===== src/rtl/reg_file_sb_pkg.sv =====
// Shared definitions for the scoreboarded register file: destination class
// codes, special-register offsets and the zero data constant.
package reg_file_sb_pkg;

    localparam int REG_OP_W = 3;

    typedef enum logic [REG_OP_W-1:0] {
        REG_OP_NOP = 3'd0,
        REG_OP_REG = 3'd1,
        REG_OP_T   = 3'd2,
        REG_OP_SP  = 3'd3,
        REG_OP_IH  = 3'd4,
        REG_OP_RA  = 3'd5
    } reg_op_e;

    localparam logic [15:0] DATA_ZERO = 16'h0000;

    localparam int SPEC_T  = 0;
    localparam int SPEC_SP = 1;
    localparam int SPEC_IH = 2;
    localparam int SPEC_RA = 3;
    localparam int SPEC_NUM = 4;

endpackage


===== src/rtl/reg_sb_counter.sv =====
// Pending-write counter for one destination: saturating up/down with flush
// clear. The one-flag exists only when REG_FILE_BYPASS_EN is defined.
module reg_sb_counter #(
    parameter int CNT_W = 2
) (
    input  logic clk_50MHz,
    input  logic rst,
    input  logic inc,
    input  logic dec,
    input  logic flush,
    output logic is_zero,
`ifdef REG_FILE_BYPASS_EN
    output logic is_one,
`endif
    output logic is_max
);

    logic [CNT_W-1:0] cnt;

    // A claim and a release on the same cycle cancel; release never underflows.
    always_ff @(posedge clk_50MHz or negedge rst) begin
        if (!rst) begin
            cnt <= '0;
        end else if (flush) begin
            cnt <= '0;
        end else if (inc && !dec) begin
            cnt <= cnt + CNT_W'(1);
        end else if (dec && !inc && (cnt != '0)) begin
            cnt <= cnt - CNT_W'(1);
        end
    end

    assign is_zero = (cnt == '0);
`ifdef REG_FILE_BYPASS_EN
    assign is_one  = (cnt == CNT_W'(1));
`endif
    assign is_max  = (cnt == {CNT_W{1'b1}});

endmodule


===== src/rtl/reg_file_sb.sv =====
// Register file with N read ports, one write-back port, T/SP/IH/RA and a
// pending-write scoreboard. Same-cycle forwarding under REG_FILE_BYPASS_EN.
module reg_file_sb
    import reg_file_sb_pkg::*;
#(
    parameter int DATA_W   = 16,
    parameter int GPR_NUM  = 8,
    parameter int ADDR_W   = 3,
    parameter int RD_PORTS = 2,
    parameter int CNT_W    = 2
) (
    input  logic                         clk_50MHz,
    input  logic                         rst,
    input  logic [RD_PORTS*ADDR_W-1:0]   rd_addr,
    output logic [RD_PORTS*DATA_W-1:0]   rd_data,
    output logic [RD_PORTS-1:0]          rd_ready,
    input  logic [REG_OP_W-1:0]          claim_op,
    input  logic [ADDR_W-1:0]            claim_addr,
    output logic                         claim_ok,
    input  logic [REG_OP_W-1:0]          wb_op,
    input  logic [ADDR_W-1:0]            wb_addr,
    input  logic [DATA_W-1:0]            wb_data,
    input  logic                         flush,
    output logic [DATA_W-1:0]            T_data,
    output logic [DATA_W-1:0]            SP_data,
    output logic [DATA_W-1:0]            IH_data,
    output logic [DATA_W-1:0]            RA_data,
    output logic [SPEC_NUM-1:0]          spec_ready
);

    localparam int DEST_NUM = GPR_NUM + SPEC_NUM;
    localparam int DW = $clog2(DEST_NUM);

    logic [DATA_W-1:0] regs [DEST_NUM];
    logic [DEST_NUM-1:0] cnt_zero;
    logic [DEST_NUM-1:0] cnt_max;
`ifdef REG_FILE_BYPASS_EN
    logic [DEST_NUM-1:0] cnt_one;
`endif

    logic          claim_valid;
    logic [DW-1:0] claim_idx;
    logic          wb_valid;
    logic [DW-1:0] wb_idx;
    logic [DATA_W-1:0] spec_data [SPEC_NUM];

    // Maps an op/address pair to a flat destination index; undefined codes and
    // out-of-range GPR addresses come back invalid.
    function automatic logic [DW:0] decode_dest(input logic [REG_OP_W-1:0] op,
                                                input logic [ADDR_W-1:0] addr);
        logic [DW:0] res;
        res = '0;
        case (op)
            REG_OP_REG: if (int'(addr) < GPR_NUM) res = {1'b1, DW'(addr)};
            REG_OP_T:   res = {1'b1, DW'(GPR_NUM + SPEC_T)};
            REG_OP_SP:  res = {1'b1, DW'(GPR_NUM + SPEC_SP)};
            REG_OP_IH:  res = {1'b1, DW'(GPR_NUM + SPEC_IH)};
            REG_OP_RA:  res = {1'b1, DW'(GPR_NUM + SPEC_RA)};
            default:    res = '0;
        endcase
        return res;
    endfunction

    always_comb begin
        {claim_valid, claim_idx} = decode_dest(claim_op, claim_addr);
        {wb_valid, wb_idx}       = decode_dest(wb_op, wb_addr);
    end

    assign claim_ok = claim_valid && !cnt_max[claim_idx] && !flush;

    // Data writes still land during a flush; only the scoreboard is discarded.
    always_ff @(posedge clk_50MHz or negedge rst) begin
        if (!rst) begin
            for (int d = 0; d < DEST_NUM; d++) begin
                regs[d] <= '0;
            end
        end else if (wb_valid) begin
            regs[wb_idx] <= wb_data;
        end
    end

    for (genvar d = 0; d < DEST_NUM; d++) begin : g_cnt
        reg_sb_counter #(.CNT_W(CNT_W)) u_cnt (
            .clk_50MHz(clk_50MHz),
            .rst      (rst),
            .inc      (claim_ok && (claim_idx == DW'(d))),
            .dec      (wb_valid && (wb_idx == DW'(d))),
            .flush    (flush),
            .is_zero  (cnt_zero[d]),
`ifdef REG_FILE_BYPASS_EN
            .is_one   (cnt_one[d]),
`endif
            .is_max   (cnt_max[d])
        );
    end

    // Forwarding only applies to the last outstanding write (count of one).
    always_comb begin
        logic [ADDR_W-1:0] a;
        logic [DW-1:0] idx;
        rd_data  = '0;
        rd_ready = '1;
        a = '0;
        idx = '0;
        for (int i = 0; i < RD_PORTS; i++) begin
            a = rd_addr[i*ADDR_W +: ADDR_W];
            if (int'(a) < GPR_NUM) begin
                idx = DW'(a);
                rd_data[i*DATA_W +: DATA_W] = regs[idx];
                rd_ready[i] = cnt_zero[idx];
`ifdef REG_FILE_BYPASS_EN
                if (wb_valid && (wb_idx == idx) && cnt_one[idx]) begin
                    rd_data[i*DATA_W +: DATA_W] = wb_data;
                    rd_ready[i] = 1'b1;
                end
`endif
            end
        end
    end

    always_comb begin
        logic [DW-1:0] sidx;
        sidx = '0;
        for (int k = 0; k < SPEC_NUM; k++) begin
            sidx = DW'(GPR_NUM + k);
            spec_data[k]  = regs[sidx];
            spec_ready[k] = cnt_zero[sidx];
`ifdef REG_FILE_BYPASS_EN
            if (wb_valid && (wb_idx == sidx) && cnt_one[sidx]) begin
                spec_data[k]  = wb_data;
                spec_ready[k] = 1'b1;
            end
`endif
        end
    end

    assign T_data  = spec_data[SPEC_T];
    assign SP_data = spec_data[SPEC_SP];
    assign IH_data = spec_data[SPEC_IH];
    assign RA_data = spec_data[SPEC_RA];

endmodule


===== config.mk =====
export PLATFORM = ihp-sg13g2
export DESIGN_NAME = reg_file_sb
export DESIGN_NICKNAME = d
export VERILOG_FILES = /design/src/rtl/reg_file_sb_pkg.sv /design/src/rtl/reg_sb_counter.sv /design/src/rtl/reg_file_sb.sv
export SDC_FILE = /design/constraint.sdc
export NUM_CORES = 1
export LEC_CHECK = 0
export BUFFER_PORTS_ARGS = -buffer_cell sg13g2_buf_2
export CORE_MARGIN = 24
export CORE_UTILIZATION = 25
export CTS_CLUSTER_SIZE = 5
export DETAILED_ROUTE_END_ITERATION = 8
export HOLD_SLACK_MARGIN = 0.06
export PLACE_DENSITY = 0.51
export SLEW_MARGIN = 30
export SYNTH_ARGS = -nofsm -noshare
export SYNTH_HDL_FRONTEND = slang
export SYNTH_HIERARCHICAL = 1
export SYNTH_SLANG_ARGS = --single-unit
export TNS_END_PERCENT = 50

===== constraint.sdc =====
create_clock -name clk_50MHz -period 1.1 [get_ports clk_50MHz]
set_input_delay 0 -clock clk_50MHz [delete_from_list [all_inputs] [get_ports clk_50MHz]]
set_output_delay 0 -clock clk_50MHz [all_outputs]
set_load 0.1 [all_outputs]

===== ihp-sg13g2_excerpts/config.mk =====
# Some lines of ihp-sg13g2/config.mk
# The design's config.mk overrides what is set with ?=.
export DONT_USE_CELLS += \
sg13g2_lgcp_1 \
sg13g2_sighold \
sg13g2_slgcp_1 \
sg13g2_dfrbp_2
export IO_PLACER_V ?= Metal2
export IO_PLACER_H ?= Metal3
export CORE_MARGIN ?= 17.5
export PLACE_DENSITY ?= 0.65
export MIN_ROUTING_LAYER    ?= Metal2
export MAX_ROUTING_LAYER    ?= Metal5

===== ihp-sg13g2_excerpts/tech.lef =====
# Some lines of ihp-sg13g2/lef/sg13g2_tech.lef
LAYER Metal2
  TYPE ROUTING ;
  DIRECTION VERTICAL ;
  PITCH 0.48 ;
  WIDTH 0.20 ;
END Metal2
LAYER Metal3
  TYPE ROUTING ;
  DIRECTION HORIZONTAL ;
  PITCH 0.42 ;
  WIDTH 0.20 ;
END Metal3
LAYER Metal4
  TYPE ROUTING ;
  DIRECTION VERTICAL ;
  PITCH 0.48 ;
  WIDTH 0.20 ;
END Metal4
LAYER Metal5
  TYPE ROUTING ;
  DIRECTION HORIZONTAL ;
  PITCH 0.42 ;
  WIDTH 0.20 ;
END Metal5
# Some lines of ihp-sg13g2/lef/sg13g2_stdcell.lef
SITE CoreSite
  CLASS CORE ;
  SIZE 0.48 BY 3.78 ;
END CoreSite

===== ihp-sg13g2_excerpts/setRC.tcl =====
# Some lines of ihp-sg13g2/setRC.tcl
# kohm/um and pF/um, for estimates until the routed wires are extracted.
set_layer_rc -layer Metal2 -resistance 2.53519E-03 -capacitance 1.69121E-04
set_layer_rc -layer Metal3 -resistance 1.54329E-03 -capacitance 1.82832E-04
set_layer_rc -layer Metal4 -resistance 6.31424E-04 -capacitance 1.66454E-04
set_layer_rc -layer Metal5 -resistance 6.84051E-04 -capacitance 8.57431E-05
set_wire_rc -signal -resistance 2.07259E-03 -capacitance 1.73072E-04
set_wire_rc -clock -resistance 2.48603E-03 -capacitance 1.44812E-04

===== ihp-sg13g2_excerpts/cells.lib =====
/* Parts of the Liberty data used for synthesis and timing (excerpt, values as in the source).
   Cells: for some kinds of gate, the type with the most instances after synthesis of run 1. It also
   covers part of the worst setup path after layout of run 1. Delay tables are given for some arcs
   of that path, cut to the rows and columns near its slews and loads. Other cells, attributes and
   tables are omitted. */
/* ihp-sg13g2/lib/sg13g2_stdcell_typ_1p20V_25C.lib */
library (sg13g2_stdcell_typ_1p20V_25C) {
  delay_model : table_lookup;
  capacitive_load_unit (1,pf);
  leakage_power_unit : "1pW";
  time_unit : "1ns";
  voltage_unit : "1V";
  nom_temperature : 25;
  nom_voltage : 1.2;
  operating_conditions (sg13g2_stdcell_typ_1p20V_25C) {
    process : 1;
    temperature : 25;
    voltage : 1.2;
  }
  lu_table_template (TIMING_DELAY_7x7ds1) {
    variable_1 : input_net_transition;
    variable_2 : total_output_net_capacitance;
  }
  cell (sg13g2_a21oi_2) {
    area : 14.5152;
    pin (Y) {
      direction : "output";
      function : "!((A1*A2)+B1)";
      timing () {
        related_pin : "A1";
        timing_sense : negative_unate;
        timing_type : combinational;
        cell_rise (TIMING_DELAY_7x7ds1) {
          index_1 ("0.0186, 0.0966, 0.174");
          index_2 ("0.001, 0.0468");
          values ( \
            "0.0426892, 0.17852", \
            "0.0672979, 0.210893", \
            "0.0802396, 0.238021" \
          );
        }
      }
    }
    pin (A1) {
      direction : "input";
      capacitance : 0.00581304;
    }
    pin (A2) {
      direction : "input";
      capacitance : 0.00608028;
    }
    pin (B1) {
      direction : "input";
      capacitance : 0.00564011;
    }
  }
  cell (sg13g2_and2_1) {
    area : 9.072;
    pin (X) {
      direction : "output";
      function : "(A*B)";
      timing () {
        related_pin : "B";
        timing_sense : positive_unate;
        timing_type : combinational;
        cell_fall (TIMING_DELAY_7x7ds1) {
          index_1 ("0.0186, 0.0966");
          index_2 ("0.001, 0.0234, 0.039");
          values ( \
            "0.0614448, 0.117965, 0.153018", \
            "0.0973659, 0.155017, 0.190214" \
          );
        }
      }
    }
    pin (A) {
      direction : "input";
      capacitance : 0.00254256;
    }
    pin (B) {
      direction : "input";
      capacitance : 0.00253612;
    }
  }
  cell (sg13g2_buf_1) {
    area : 7.2576;
    cell_leakage_power : 110.317;
    pin (X) {
      direction : "output";
      function : "A";
    }
    pin (A) {
      direction : "input";
      capacitance : 0.00226339;
    }
  }
  cell (sg13g2_buf_8) {
    area : 23.5872;
    pin (X) {
      direction : "output";
      function : "A";
      timing () {
        related_pin : "A";
        timing_sense : positive_unate;
        timing_type : combinational;
        cell_fall (TIMING_DELAY_7x7ds1) {
          index_1 ("0.0186, 0.0966, 0.174");
          index_2 ("0.001, 0.1872");
          values ( \
            "0.0630408, 0.128584", \
            "0.100198, 0.166951", \
            "0.124937, 0.193854" \
          );
        }
      }
    }
    pin (A) {
      direction : "input";
      capacitance : 0.00856578;
    }
  }
  cell (sg13g2_dfrbpq_1) {
    area : 48.9888;
    cell_leakage_power : 510.516;
    pin (Q) {
      direction : "output";
      function : "IQ";
      timing () {
        related_pin : "CLK";
        timing_sense : non_unate;
        timing_type : rising_edge;
        cell_fall (TIMING_DELAY_7x7ds1) {
          index_1 ("0.0186, 0.0966, 0.174");
          index_2 ("0.001, 0.0234, 0.039");
          values ( \
            "0.154285, 0.209118, 0.243731", \
            "0.191894, 0.246853, 0.281603", \
            "0.217177, 0.272107, 0.306819" \
          );
        }
      }
    }
    pin (CLK) {
      direction : "input";
      capacitance : 0.00276968;
    }
    pin (D) {
      direction : "input";
      capacitance : 0.00141962;
    }
    pin (RESET_B) {
      direction : "input";
      capacitance : 0.00508666;
    }
    ff (IQ,IQN) {
      clear : "RESET_B'";
      clocked_on : "CLK";
      next_state : "D";
    }
  }
  cell (sg13g2_mux2_1) {
    area : 18.144;
    cell_leakage_power : 246.339;
    pin (X) {
      direction : "output";
      function : "(!S*A0)+(S*A1)";
    }
    pin (A0) {
      direction : "input";
      capacitance : 0.00278055;
    }
    pin (A1) {
      direction : "input";
      capacitance : 0.00288461;
    }
    pin (S) {
      direction : "input";
      capacitance : 0.00505031;
    }
  }
  cell (sg13g2_nand2b_2) {
    area : 14.5152;
    cell_leakage_power : 207.93;
    pin (Y) {
      direction : "output";
      function : "!(!A_N*B)";
    }
    pin (A_N) {
      direction : "input";
      capacitance : 0.00219968;
    }
    pin (B) {
      direction : "input";
      capacitance : 0.00561566;
    }
  }
  cell (sg13g2_nand3_1) {
    area : 9.072;
    pin (Y) {
      direction : "output";
      function : "!(A*B*C)";
      timing () {
        related_pin : "A";
        timing_sense : negative_unate;
        timing_type : combinational;
        cell_rise (TIMING_DELAY_7x7ds1) {
          index_1 ("0.0186, 0.0966");
          index_2 ("0.001, 0.0234");
          values ( \
            "0.0256186, 0.0893872", \
            "0.0492942, 0.132368" \
          );
        }
      }
    }
    pin (A) {
      direction : "input";
      capacitance : 0.00287977;
    }
    pin (B) {
      direction : "input";
      capacitance : 0.00300949;
    }
    pin (C) {
      direction : "input";
      capacitance : 0.00297917;
    }
  }
  cell (sg13g2_nor2_1) {
    area : 7.2576;
    cell_leakage_power : 82.9235;
    pin (Y) {
      direction : "output";
      function : "!(A+B)";
    }
    pin (A) {
      direction : "input";
      capacitance : 0.00304068;
    }
    pin (B) {
      direction : "input";
      capacitance : 0.00291906;
    }
  }
  cell (sg13g2_nor2b_1) {
    area : 9.072;
    pin (Y) {
      direction : "output";
      function : "!(A+!B_N)";
      timing () {
        related_pin : "B_N";
        timing_sense : positive_unate;
        timing_type : combinational;
        cell_fall (TIMING_DELAY_7x7ds1) {
          index_1 ("0.0186, 0.0966, 0.174");
          index_2 ("0.001, 0.0234");
          values ( \
            "0.0589287, 0.112919", \
            "0.0923238, 0.147495", \
            "0.113054, 0.169206" \
          );
        }
      }
    }
    pin (A) {
      direction : "input";
      capacitance : 0.00292348;
    }
    pin (B_N) {
      direction : "input";
      capacitance : 0.00226593;
    }
  }
}

Word-level counts from Yosys, hierarchy flattened
Cells that the tools add are included.
{ "word_totals": {"input_bits": 37, "latchBits": 0, "rom_bits": 0, "memories": 0, "output_inout_bits": 103, "register_bits": 216, "elab_cells": 282, "ramBits": 0} }
{ "op_classes": {"n_shift": 0, "n_addsub": 24, "order_cmp": 7, "reduce_logical": 127, "div_mod_pow": 0, "eq_ne": 44, "bitwise": 3, "n_mux": 53, "n_mul": 0} }
{ "op_table": {"columns": ["op", "count"], "rows": [
  ["bitwise mux 192 bit", 1],
  ["binary-select mux 16 bit (select 4 bit)", 2],
  ["2-to-1 mux 16 bit", 5],
  ["2-to-1 mux 2 bit", 36],
  ["demux 16 bit (select 4 bit)", 1],
  ["logical AND 1 bit", 63],
  ["one-hot mux 5 bit (5 select lines)", 2],
  ["nonzero test 3 bit", 12],
  ["== test 4 x 3 -> 1 bit (second input constant)", 8],
  ["== test 4 bit (second input constant)", 8],
  ["logical NOT 1 bit", 26],
  ["adder 2 x 1 -> 2 bit (second input constant)", 12],
  ["== test 2 bit (second input constant)", 12],
  ["logical NOT 2 bit", 12],
  ["nonzero test 2 bit", 12],
  ["subtractor 2 x 1 -> 2 bit (second input constant)", 12],
  ["== test 4 x 2 -> 1 bit (second input constant)", 4],
  [">= comparator 5 bit (second input constant)", 3],
  ["== test 3 x 2 -> 1 bit (second input constant)", 4],
  ["== test 3 bit (second input constant)", 4],
  ["less-than comparator 3 x 5 -> 1 bit (second input constant)", 2],
  ["inverter 3 -> 5 bit", 2],
  ["== test 4 x 1 -> 1 bit (second input constant)", 2],
  ["logical NOT 4 bit", 2],
  ["7 further kinds", 11]
]} }

Longest topological paths before layout
Gate-level depths: netlist of run 1.
{ "depth": {"depth_word": 14, "ltp_mapped": 11, "depth_no_buf": 9} }

Modules after synthesis
Netlist of run 1, hierarchy kept.
{ "modules_own_cells": {"columns": ["mod", "instances", "cells_each", "area_per_inst_um2", "seq_area_each_um2"], "rows": [
  ["reg_file_sb", 1, 700, 18082.2, 9405.8],
  ["reg_sb_counter", 12, 14, 232.2, 98.0]
]} }

Least setup slack after synthesis of run 1
Ideal clock, no wire load.
{ "synth_path": {"path_type": "input port to flip-flop", "start": "input claim_op[1]", "end": "register g_cnt[10].u_cnt.cnt[0]", "stages": 11, "required_ns": 0.962, "setup_ns": 0.138, "arrival_time_ns": 1.099, "path_buffers": 3, "slack_ns": -0.138, "path_cell_list": "buf_8 > or4_1 > nand3_1 > buf_4 > a221oi_1 > a22oi_1 > buf_4 > a21oi_2 > nand2b_2 > or2_1 > a221oi_1"} }
{ "synth_via": {"elab_chain_len": 12, "elab_cells_between_ends": 20, "classes_between": "eq/ne: 6; mux: 5; reduce/logical: 9"} }
{ "synth_lines": {"columns": ["element", "line", "rtl"], "rows": [
  ["from (decl)", "reg_file_sb.sv:17", "input logic [REG_OP_W-1:0] claim_op,"],
  ["== test 3 bit, or another cell as far along", "reg_file_sb.sv:53", "case (op)"],
  ["one-hot mux 5 bit (5 select lines) *", "reg_file_sb.sv:53", null],
  ["binary-select mux 1 bit (select 4 bit)", "reg_file_sb.sv:69", "assign claim_ok = claim_valid && !cnt_max[claim_idx] && !flush;"],
  ["2-to-1 mux 1 bit (not written as such)", "reg_file_sb.sv:69", null],
  ["logical NOT 1 bit", "reg_file_sb.sv:69", null],
  ["logical AND 1 bit (2 in a row)", "reg_file_sb.sv:69", null],
  ["logical AND 1 bit *", "reg_file_sb.sv:86", ".inc (claim_ok && (claim_idx == DW'(d))),"],
  ["logical NOT 1 bit", "reg_sb_counter.sv:28", "end else if (dec && !inc && (cnt != '0)) begin"],
  ["logical AND 1 bit (2 in a row)", "reg_sb_counter.sv:28", null],
  ["nonzero test 3 bit (no source line)", null, null],
  ["to (signal assigned)", "reg_sb_counter.sv:27", "cnt <= cnt + CNT_W'(1);"],
  ["to (signal assigned)", "reg_sb_counter.sv:29", "cnt <= cnt - CNT_W'(1);"],
  ["to (decl)", "reg_sb_counter.sv:18", "logic [CNT_W-1:0] cnt;"]
]} }
Mark *: on every way between the ends. The rest lies on a longest branch, timed or not. The select of a mux whose other input is x is not followed.
A chain may end at the register's enable or synchronous reset.

Worst setup path in the final report of run 1
{ "layout_path": {"start": "register g_cnt[7].u_cnt.cnt[0]", "end": "register g_cnt[9].u_cnt.cnt[0]"} }
{ "layout_via": {"elab_chain_len": 11, "elab_cells_between_ends": 14, "classes_between": "eq/ne: 1; mux: 4; reduce/logical: 9"} }
{ "layout_lines": {"columns": ["element", "line", "rtl"], "rows": [
  ["from (decl)", "reg_sb_counter.sv:18", null],
  ["from (signal assigned)", "reg_sb_counter.sv:27", null],
  ["from (signal assigned)", "reg_sb_counter.sv:29", null],
  ["== test 2 bit *", "reg_sb_counter.sv:37", "assign is_max = (cnt == {CNT_W{1'b1}});"],
  ["net cnt_max[7]", "reg_file_sb.sv:36", "logic [DEST_NUM-1:0] cnt_max;"],
  ["binary-select mux 1 bit (select 4 bit) *", "reg_file_sb.sv:69", null],
  ["2-to-1 mux 1 bit (not written as such) *", "reg_file_sb.sv:69", null],
  ["logical NOT 1 bit *", "reg_file_sb.sv:69", null],
  ["logical AND 1 bit * (2 in a row)", "reg_file_sb.sv:69", null],
  ["logical AND 1 bit *", "reg_file_sb.sv:86", null],
  ["logical NOT 1 bit", "reg_sb_counter.sv:28", null],
  ["logical AND 1 bit (2 in a row)", "reg_sb_counter.sv:28", null],
  ["nonzero test 3 bit (no source line)", null, null],
  ["to (signal assigned)", "reg_sb_counter.sv:27", null],
  ["to (signal assigned)", "reg_sb_counter.sv:29", null],
  ["to (decl)", "reg_sb_counter.sv:18", null]
]} }
The timed path passes the listed nets; every way through them passes the cells marked *. The select of a mux whose other input is x is not followed.

The excerpt's cells in the synthesized netlist of run 1
{ "synth_cell_usage": {"columns": ["cell_type", "count", "area_um2"], "rows": [
  ["mux2_1", 238, 4318.3],
  ["dfrbpq_1", 216, 10581.6],
  ["buf_1", 100, 725.8],
  ["nand2b_2", 24, 348.4],
  ["nor2_1", 22, 159.7],
  ["nor2b_1", 18, 163.3],
  ["buf_8", 12, 283.0],
  ["and2_1", 12, 108.9],
  ["a21oi_2", 5, 72.6],
  ["nand3_1", 5, 45.4],
  ["types not in the excerpt (17)", 216, 4062.4],
  ["total", 868, 20869.2]
]} }

Cell delays on the worst setup path of the routed design of run 1
Extracted parasitics: loads include the wires, and delays are computed at the effective capacitance, not at the whole load.
{ "layout_launch": {"path_type": "flip-flop to flip-flop", "launch_clock_arrival_ns": 0.2677} }
{ "layout_arcs": {"columns": ["cell_type", "pins", "edge_in_out", "wire_delay_in_ns", "in_slew_ns", "load_cap_pF", "cell_delay_ns", "out_arrival_ns"], "rows": [
  ["dfrbpq_1", "CLK to Q", "rise to fall", 0.0000, 0.0224, 0.0062, 0.1689, 0.4366],
  ["and2_1", "B to X", "fall to fall", 0.0000, 0.0285, 0.0078, 0.0831, 0.5198],
  ["nand3_1", "A to Y", "fall to rise", 0.0001, 0.0341, 0.0040, 0.0392, 0.5591],
  ["nand4_1", "A to Y", "rise to fall", 0.0000, 0.0403, 0.0041, 0.0896, 0.6487],
  ["a221oi_1", "C1 to Y", "fall to rise", 0.0000, 0.0876, 0.0091, 0.1477, 0.7965],
  ["a22oi_1", "A2 to Y", "rise to fall", 0.0001, 0.1768, 0.0098, 0.1447, 0.9413],
  ["buf_8", "A to X", "fall to fall", 0.0001, 0.0949, 0.0336, 0.1109, 1.0523],
  ["a21oi_2", "A1 to Y", "fall to rise", 0.0004, 0.0297, 0.0106, 0.0749, 1.1276],
  ["nand2b_2", "B to Y", "rise to fall", 0.0001, 0.0721, 0.0137, 0.0738, 1.2016],
  ["nor2b_1", "B_N to Y", "fall to fall", 0.0001, 0.0594, 0.0058, 0.0880, 1.2897],
  ["a221oi_1", "A2 to Y", "fall to rise", 0.0000, 0.0368, 0.0061, 0.1716, 1.4614]
]} }
{ "layout_path_end": {"arrival_time_ns": 1.4614, "required_ns": 1.2167, "slack_ns": -0.2447} }

==> results of run 1 <==
-- stage by stage --
stage / util [%] / total power [W] / setup TNS (ps) / instance area, um2
2_1_floorplan: - / 0.0172 / -1520 / 20900
3_3_place_gp: 29.6 / 0.0196 / -7170 / 24200
3_5_place_dp: 29.6 / 0.0196 / -8740 / 24200
4_1_cts: 33.3 / 0.0303 / -4590 / 27200
5_1_grt: 33.4 / 0.0310 / -7650 / 27300
6_report: 33.4 / 0.0301 / -4520 / 27300
-- state kept, by name, summed over array words and instances, names as in the netlist --
signal           count
IH_data             16
RA_data             16
SP_data             16
T_data              16
g_cnt.u_cnt/cnt     24
regs               128
-- worst max-delay path, delay by kind of cell, from the launching register on --
kind,cells,cell delay (ps)
AO/OA/AOI/OAI,4,530
AND/OR/NAND/NOR,5,370
flip-flops,1,170
buffers and inverters,1,110
-- area by class of cell --
class / count / share of cell area [%]
flip-flops and latches: 216 / 38.8
multi-input cells: 494 / 32.9
repair buffers: 365 / 18.3
clock buffers: 61 / 9.64
inverters: 21 / 0.426
clock inverters: 1 / 0.0199
-- cell families after synthesis --
kind of cell | count (synthesis) | share of synthesized area (%)
compound gates | 38 | 2.19
buf+inv | 158 | 6.73
flops | 216 | 50.7
mux | 306 | 33.1
simple gates | 150 | 7.27
-- worst max path at each step --
stage / start / end / cells after the start
finish: g_cnt[7].u_cnt/cnt[0] / g_cnt[9].u_cnt/cnt[0] / 10
global route: g_cnt[10].u_cnt/cnt[1] / g_cnt[9].u_cnt/cnt[0] / 10
CTS: g_cnt[10].u_cnt/cnt[0] / g_cnt[9].u_cnt/cnt[0] / 10
detailed placement: claim_op[0] / g_cnt[8].u_cnt/cnt[0] / 10
global placement: g_cnt[7].u_cnt/cnt[1] / g_cnt[4].u_cnt/cnt[0] / 10
floorplan: g_cnt[7].u_cnt/cnt[0] / g_cnt[8].u_cnt/cnt[0] / 10
-- Yosys cell counts --
cell type    n
nand2b_2    24
o21ai_1      3
buf_4       10
mux4_1      68
dfrbpq_1   216
nor2b_2      2
nor2b_1     18
a22oi_1      2
nor4_1       2
a221oi_1    15
nand3_1      5
or2_1       15
a21oi_2      5
inv_1       21
buf_8       12
nor2_1      22
mux2_1     238
a21oi_1     13
nor3_1       5
nand4_1      2
or4_1        1
buf_1      100
buf_2       15
nand2b_1     7
nand2_1     23
nor3_2      12
and2_1      12
-- metal layers --
layer	global-route usage, %	vias to the layer above	share of wire, %
Metal2	14.0	3382	58
Metal5	0	-	0
Metal3	8.28	51	42
Metal4	0	0	0.48
Metal1	-	3897	-
-- power groups by stage --
stage / registers, W / logic (W) / clock network [W]
floorplan: 0.0128 / 0.00444 / 0
global placement: 0.0129 / 0.00663 / 0
detailed placement: 0.0130 / 0.00665 / 0
CTS: 0.0129 / 0.00670 / 0.0107
global route: 0.0130 / 0.00690 / 0.0111
finish: 0.0129 / 0.00661 / 0.0106
-- timing repair --
item / 4_1_cts / 5_1_grt
resized for setup: 18 / 8
setup buffers: 4 / 5
endpoints found under the setup margin: 27 / 27
pin swaps: 16 / 17
hold buffers: 16 / 0
hold endpoints to repair: 64 / 0
==> metrics.txt, run 1 <==
status finished, violations left; failing checks setup timing; die height 337 um; Fill cells 5039; Slew @ Worst Pin 355 ps; Port Buffers 139; RSZ-0062 raised after global routing true; io pins 140; FF+latch count, synth 216; cell count after placement 1071; Register Area 10600 um2; Synth cell types 27; total CTS buffers 53; Seq pwr share 42.8%; DR DRC count 0; worst-path fanout max 5; WP data arrival 1460 ps; max-fanout violation count 0; net switching power 0.00731 W; Internal 0.0228 W; commonest non-fill, non-tap cell in the layout mux2_1; worst-path cell chain and2_1 > nand3_1 > nand4_1 > a221oi_1 > a22oi_1 > buf_8 > a21oi_2 > nand2b_2 > nor2b_1 > a221oi_1; number of diodes 0; Final WS setup -245 ps; Area Overhead vs Synth 30.8%; most frequent cells in the layout mux2_1, dfrbpq_1, buf_2, buf_1, buf_16; clk root buf buf_16; share of cells above drive strength 1 30.8%; post-DP HPWL 35800 um; most area-hungry cell type in the Yosys netlist dfrbpq_1; cell count after synthesis 868; clock power share 35.2%; VDD IR max 18.3 mV; Tmin final 1340 ps; Post-DRT Antenna Nets 0; final-report hold violation count 0; switching power share of the total 24.3%; global-route usage over all layers 5.42%; capturing element type of the critical path flop; largest net degree at the start of global routing 9; fin cells 1158; Net Count, Synth 905; HP Class in2async; syn avg cell area 24.0 um2; first-pass GRT wire length 68200 um; synthesized cell area 20900 um2; wl on Metal2 27100 um; area share of the largest cell type after synthesis 50.7%; Hold Slack 87.0 ps; Final Max Tran Viols 0; Yosys Warn Count 15; core area 81800 um2; post-synthesis sequential area ratio 50.7%; antenna violations before repair 0; fin nets 1188; Crit Path Category reg2reg; CP startpoint kind flop; crit-path max cell delay 170 ps; wire length per cell 40.5 um; Critical Path Most Common Cell a221oi_1; TritonCTS clock tree done; grt ovf 0; # setup viols final 27; worst reg-to-reg path cell count 10; Metal4 wire length 223 um; chip width 337 um; vias 7330; Data required, critical path 1220 ps; routed length on Metal3 19600 um; fin crit share 122%; Max Cap Violations 0; slew margin rel. 85.9%; total wire length 46900 um; Initial Util 25.5%; r2r endpoint g_cnt[9].u_cnt/cnt[0]; ranking of synthesized cells by area dfrbpq_1, mux2_1, mux4_1; Leakage Power 3670 nW; drt first pass iters 4; GP Congestion 0.494; slowest CP cell dfrbpq_1; area of the multi-input gates 8970 um2; flop-to-flop setup slack -240 ps; Vias/cell 6.33; clock sinks 216; Longest Clk Path Bufs 3; DIE AREA 114000 um2; PwrDens 1100 nW/um2; vias in the first global route 8276; clock skew 4.79 ps; FF-to-FF Start g_cnt[7].u_cnt/cnt[0]; clock transition at the registers of the reported paths 20 ps; Worst-Skew Late Latency 270 ps; pre-CTS setup slack -288 ps; Max Fclk 0.744 GHz; Logic pwr share 21.9%; Cell Rows 75; TAP cells 0; H-tree depth 3; initial DRC count 301
No activity file was read; power rests on OpenSTA's default activity.
==> inputs of run 2 (changes only) <==
Settings changed: CORE_MARGIN 24 to 20, CORE_UTILIZATION 25 to 40, PLACE_DENSITY 0.51 to 0.7.
==> metrics.txt, run 2 (synthesis gave the netlist of run 1 again) <==
status finished, violations left; failing checks setup timing; largest net degree at the start of global routing 9 (unchanged); global-route usage over all layers 7.72% (+2.3 points); Tmin final 1400 ps (+55.0 ps); clock skew 3.76 ps (-1.02 ps); crit-path max cell delay 180 ps (about the same); Metal4 wire length 996 um (+350%); Final Max Tran Viols 0 (unchanged); WP data arrival 1590 ps (+130 ps); clock transition at the registers of the reported paths 20 ps (about the same); number of diodes 0 (unchanged); Tot Pwr 0.0293 W (-2.7%); total wire length 42600 um (-9.2%); die height 268 um (-20%); Vias/cell 6.47 (+2.3%); final-report hold violation count 0 (unchanged); GP Congestion 0.536 (+8.4%); pre-CTS setup slack -294 ps (-6.22 ps); first-pass GRT wire length 63600 um (-6.6%); clock sinks 216 (unchanged); worst-path fanout max 3 (-2); Data required, critical path 1290 ps (+70 ps); worst-path cell chain and2_2 > nand3_1 > nand4_1 > a221oi_1 > o21ai_1 > buf_1 > nor2b_2 > nand2b_2 > buf_1 > mux2_1 > nor3_2; max-fanout violation count 0 (unchanged); Cell Rows 59 (-21%); RSZ-0062 raised after global routing true; TAP cells 0 (unchanged); number of flip-flops in the largest register 128 (unchanged); Leakage Power 1780 nW (-52%); Port Buffers 139 (unchanged); share of cells above drive strength 1 30.1% (-0.69 points); Final WS setup -300 ps (-55.0 ps); vias in the first global route 8206 (-0.85%); routed length on Metal3 18400 um (-6.0%); Hold Slack 97.9 ps (+10.9 ps); io pins 140 (unchanged); TritonCTS clock tree done; total CTS buffers 53 (unchanged); Initial Util 41.0% (+16 points); chip width 268 um (-20%); Longest Clk Path Bufs 3 (unchanged); DR DRC count 0 (unchanged); Max Cap Violations 0 (unchanged); wl on Metal2 23100 um (-14%); VDD IR max 14.2 mV (-23%); Most flops, register regs; clk root buf buf_8; DIE AREA 72000 um2 (-37%); wire length per cell 36.4 um (-10%); # setup viols final 27 (unchanged); antenna violations before repair 0 (unchanged); PwrDens 1090 nW/um2 (-1.6%); flop-to-flop setup slack -300 ps (-50 ps); fin nets 1192 (+0.34%); core area 50800 um2 (-38%); Fill cells 2521 (-50%); Slew @ Worst Pin 263 ps (-91.2 ps); Max Fclk 0.714 GHz (-3.9%); initial DRC count 319 (+6.0%); slowest CP cell dfrbpq_2; HP Class in2reg; Crit Path Category reg2reg; Largest regs regs: 128 flops, g_cnt.u_cnt/cnt: 24 flops; commonest non-fill, non-tap cell in the layout mux2_1; Worst-Skew Late Latency 320 ps (+50 ps); most frequent cells in the layout mux2_1, dfrbpq_1, buf_1, buf_2, buf_16; Critical Path Most Common Cell buf_1; H-tree depth 3 (unchanged); capturing element type of the critical path flop; slew margin rel. 89.5% (+3.6 points); post-DP HPWL 32000 um (-11%); Post-DRT Antenna Nets 0 (unchanged); CP startpoint kind flop; grt ovf 0 (unchanged); fin crit share 127% (+5.0 points); vias 7561 (+3.2%); drt first pass iters 5 (+1); Area Overhead vs Synth 29.3%
-- run 2: changes by cell type in the layout (fill, tap and decap cells not counted), sizes merged --
cell and change:
buf +8, dlygate4sd3 +2
-- run 2: through the flow --
stage          instance area [um2]  TNS (ps)  instances  utilization, %
2_1_floorplan                20900     -1520        868               -
3_3_place_gp                 24000     -4230       1068            47.1
3_5_place_dp                 24000     -6400       1070            47.1
4_1_cts                      26900     -5950       1164            52.9
5_1_grt                      27000     -9080       1168            53.1
6_report                     27000     -5990       1168            53.1
-- run 2: power by group --
group	switching (W)	internal [W]
clock	0.00285	0.00704
combinational	0.00369	0.00279
sequential	0.000583	0.0123
-- run 2: routing by layer --
metal,vias up,global-route usage (%),share of wire [%]
Metal2,3508,19.7,54
Metal1,3917,-,-
Metal3,131,11.9,43
Metal4,5,0.113,2.3
Metal5,-,0,0.054
-- run 2: layout make-up --
| type | instances | area (um2) | share of cell area, % |
|---|---|---|---|
| repair buffers | 369 | 4810 | 17.8 |
| flip-flops and latches | 216 | 10600 | 39.2 |
| clock buffers | 67 | 2480 | 9.18 |
| inverters | 21 | 114 | 0.424 |
| clock inverters | 1 | 5.44 | 0.0202 |
| multi-input cells | 494 | 8990 | 33.3 |
-- run 2: worst max-delay path, delay by kind of cell, from the launching register on --
| family | cells | cell delay (ps) |
|---|---|---|
| multiplexers | 1 | 130 |
| AO/OA/AOI/OAI | 2 | 290 |
| flip-flops | 1 | 180 |
| buffers and inverters | 2 | 180 |
| AND/OR/NAND/NOR | 6 | 490 |
-- run 2: final timing paths --
| check | startpoint | to | depth (start not counted) |
|---|---|---|---|
| setup / recovery | g_cnt[3].u_cnt/cnt[0] | g_cnt[0].u_cnt/cnt[1] | 11 |
| hold / removal | wb_addr[1] | regs[111] | 4 |
| setup reg to reg | g_cnt[3].u_cnt/cnt[0] | g_cnt[0].u_cnt/cnt[1] | 11 |
| hold reg to reg | IH_data[15] | IH_data[15] | 1 |
| max in group asynchronous | rst | regs[160] | 5 |
| min in group asynchronous | rst | g_cnt[6].u_cnt/cnt[1] | 2 |
-- run 2: repair_timing --
| item | 4_1_cts | 5_1_grt |
|---|---|---|
| setup endpoints to repair | 27 | 33 |
| gates resized for setup | 25 | 19 |
| setup buffers | 8 | 4 |
| pin swaps | 19 | 4 |
| hold buffers | 18 | 0 |
| endpoints found under the hold margin | 75 | 0 |
==> inputs of run 3 (changes only) <==
Settings changed: CORE_UTILIZATION 40 to 45, PLACE_DENSITY 0.7 to 0.77.
==> metrics.txt, run 3 (synthesis gave the netlist of run 1 again) <==
PwrDens 1080 nW/um2 (-0.33%); number of diodes 0 (unchanged); VDD IR max 29.3 mV (+110%); chip width 255 um (-4.9%); Critical Path Sink g_cnt[8].u_cnt/cnt[0]; core area 45500 um2 (-10%); vias 7867 (+4.0%); clock power share 33.7% (about the same); net switching power 0.00720 W (+1.1%); post-DP HPWL 31500 um (-1.5%); total wire length 43400 um (+2.0%); Tmin final 1360 ps (-35.2 ps); DR DRC count 0 (unchanged); GP Congestion 0.536 (about the same); r2r endpoint g_cnt[8].u_cnt/cnt[0]; Port Buffers 139 (unchanged); Max Cap Violations 0 (unchanged); Critical Path Most Common Cell a221oi_1; CP startpoint kind flop; grt ovf 0 (unchanged); TritonCTS clock tree done; commonest non-fill, non-tap cell in the layout mux2_1; vias in the first global route 8387 (+2.2%); most frequent cells in the layout mux2_1, dfrbpq_1, buf_2, buf_1, buf_16; flop-to-flop setup slack -260 ps (+40 ps); Logic pwr share 22.0% (about the same); Data required, critical path 1260 ps (-30 ps); total CTS buffers 53 (unchanged); Internal 0.0221 W (-0.12%); fin util 59.6% (+6.5 points); RSZ-0062 raised after global routing true; io pins 140 (unchanged); Slew @ Worst Pin 236 ps (-27.1 ps); number of flip-flops in the largest register 128 (unchanged); Area Overhead vs Synth 30.0%; Seq pwr share 44.2% (about the same); wire length per cell 36.8 um (+1.0%); fin nets 1204 (+1.0%); Vias/cell 6.67 (+3.1%); die height 255 um (-4.9%); Crit Path Category reg2reg; share of cells above drive strength 1 31.8% (+1.7 points); HP Class in2reg; Initial Util 45.8% (+4.8 points); Fill cells 2090 (-17%); Final WS setup -265 ps (+35.2 ps); Worst-Skew Late Latency 320 ps (about the same); Largest regs regs: 128 flops, g_cnt.u_cnt/cnt: 24 flops; clock transition at the registers of the reported paths 20 ps (about the same); largest net degree at the start of global routing 9 (unchanged); worst-path fanout max 7 (+4); WP data arrival 1530 ps (-60 ps); slew margin rel. 90.6% (+1.1 points); slowest CP cell dfrbpq_2; Post-DRT Antenna Nets 0 (unchanged); crit-path max cell delay 180 ps (about the same); clock skew 4.92 ps (+1.16 ps); TAP cells 0 (unchanged); antenna violations before repair 0 (unchanged); clk root buf buf_8; Longest Clk Path Bufs 3 (unchanged); Most flops, register regs; fin crit share 124% (-3.2 points); drt first pass iters 5 (unchanged); # setup viols final 27 (unchanged); Final Max Tran Viols 0 (unchanged); first-pass GRT wire length 64700 um (+1.7%); DIE AREA 65200 um2 (-9.5%); clock sinks 216 (unchanged); crit path from g_cnt[3].u_cnt/cnt[1]; initial DRC count 442 (+39%); global-route usage over all layers 8.63% (+0.91 points); Cell Rows 56 (-5.1%); pre-CTS setup slack -269 ps (+25.4 ps); Tot Pwr 0.0293 W (+0.18%); H-tree depth 3 (unchanged); FF-to-FF Start g_cnt[3].u_cnt/cnt[1]; worst reg-to-reg path cell count 10 (-1); status finished, violations left; switching power share of the total 24.5% (+0.22 points); capturing element type of the critical path flop; worst-path cell chain and2_1 > nand3_1 > nand4_1 > a221oi_1 > o21ai_1 > buf_4 > a21oi_2 > nand2b_2 > or2_1 > a221oi_1; Max Fclk 0.733 GHz (+2.6%); failing checks setup timing; Leakage Power 1430 nW (-19%); final-report hold violation count 0 (unchanged); max-fanout violation count 0 (unchanged)
## run 3: cell count changes in the layout (fill, tap and decap cells not counted), sizes merged
cell	previous run	this run
dlygate4sd3	18	21
buf	418	426
## run 3: stage by stage
stage	hold WS, ps	area, um2	cells	setup TNS [ps]
detailed placement	228	24000	1077	-6180
CTS	77.7	27000	1170	-4750
finish	101	27100	1179	-5250
floorplan	55.7	20900	868	-1520
global route	91.8	27100	1179	-8700
global placement	224	24000	1076	-4390
## run 3: timing repair
item                                    CTS  global route
hold endpoints to repair                 75             0
gates resized for setup                  22            36
endpoints found under the setup margin   29            40
hold buffers                             21             0
pin swaps                                17            16
setup buffers                             5             9
## run 3: power groups by stage
stage,logic (W),registers (W),clock network [W]
global placement,0.00635,0.0130,0
global route,0.00672,0.0131,0.0103
CTS,0.00649,0.0130,0.00992
detailed placement,0.00640,0.0130,0
floorplan,0.00444,0.0128,0
finish,0.00647,0.0130,0.00990
## run 3: area by class of cell
cell class                 count  area [um2]  area share (%)
sequential                   216       10600            39.1
timing repair buffer         381        4930            18.2
clock buffer                  66        2470            9.11
inverter                      21         114           0.421
clock inverter                 1        5.44          0.0201
multi-input combinational    494        9000            33.2
## run 3: routing by layer
metal / GRT usage [%] / vias up / wire length, um
Metal5: 0 / - / 0
Metal4: 0.0868 / 0 / 965
Metal3: 12.6 / 159 / 17700
Metal2: 23.0 / 3767 / 24800
Metal1: - / 3941 / -
## run 3: critical path, delay by kind of cell, from the launching register on
kind,cells,cell delay (ps)
simple gates,5,490
compound gates,4,370
flops,1,180
buf+inv,1,170
## run 3: how the worst min path moves through the flow
| stage | from | to | slack (ps) | cells after the start |
|---|---|---|---|---|
| floorplan | flush | g_cnt[10].u_cnt/cnt[0] | 60 | 1 |
| global placement | wb_data[12] | T_data[12] | 220 | 2 |
| detailed placement | wb_data[0] | RA_data[0] | 230 | 2 |
| CTS | wb_op[1] | T_data[13] | 80 | 5 |
| global route | wb_addr[0] | regs[81] | 90 | 4 |
| finish | flush | g_cnt[7].u_cnt/cnt[1] | 100 | 4 |
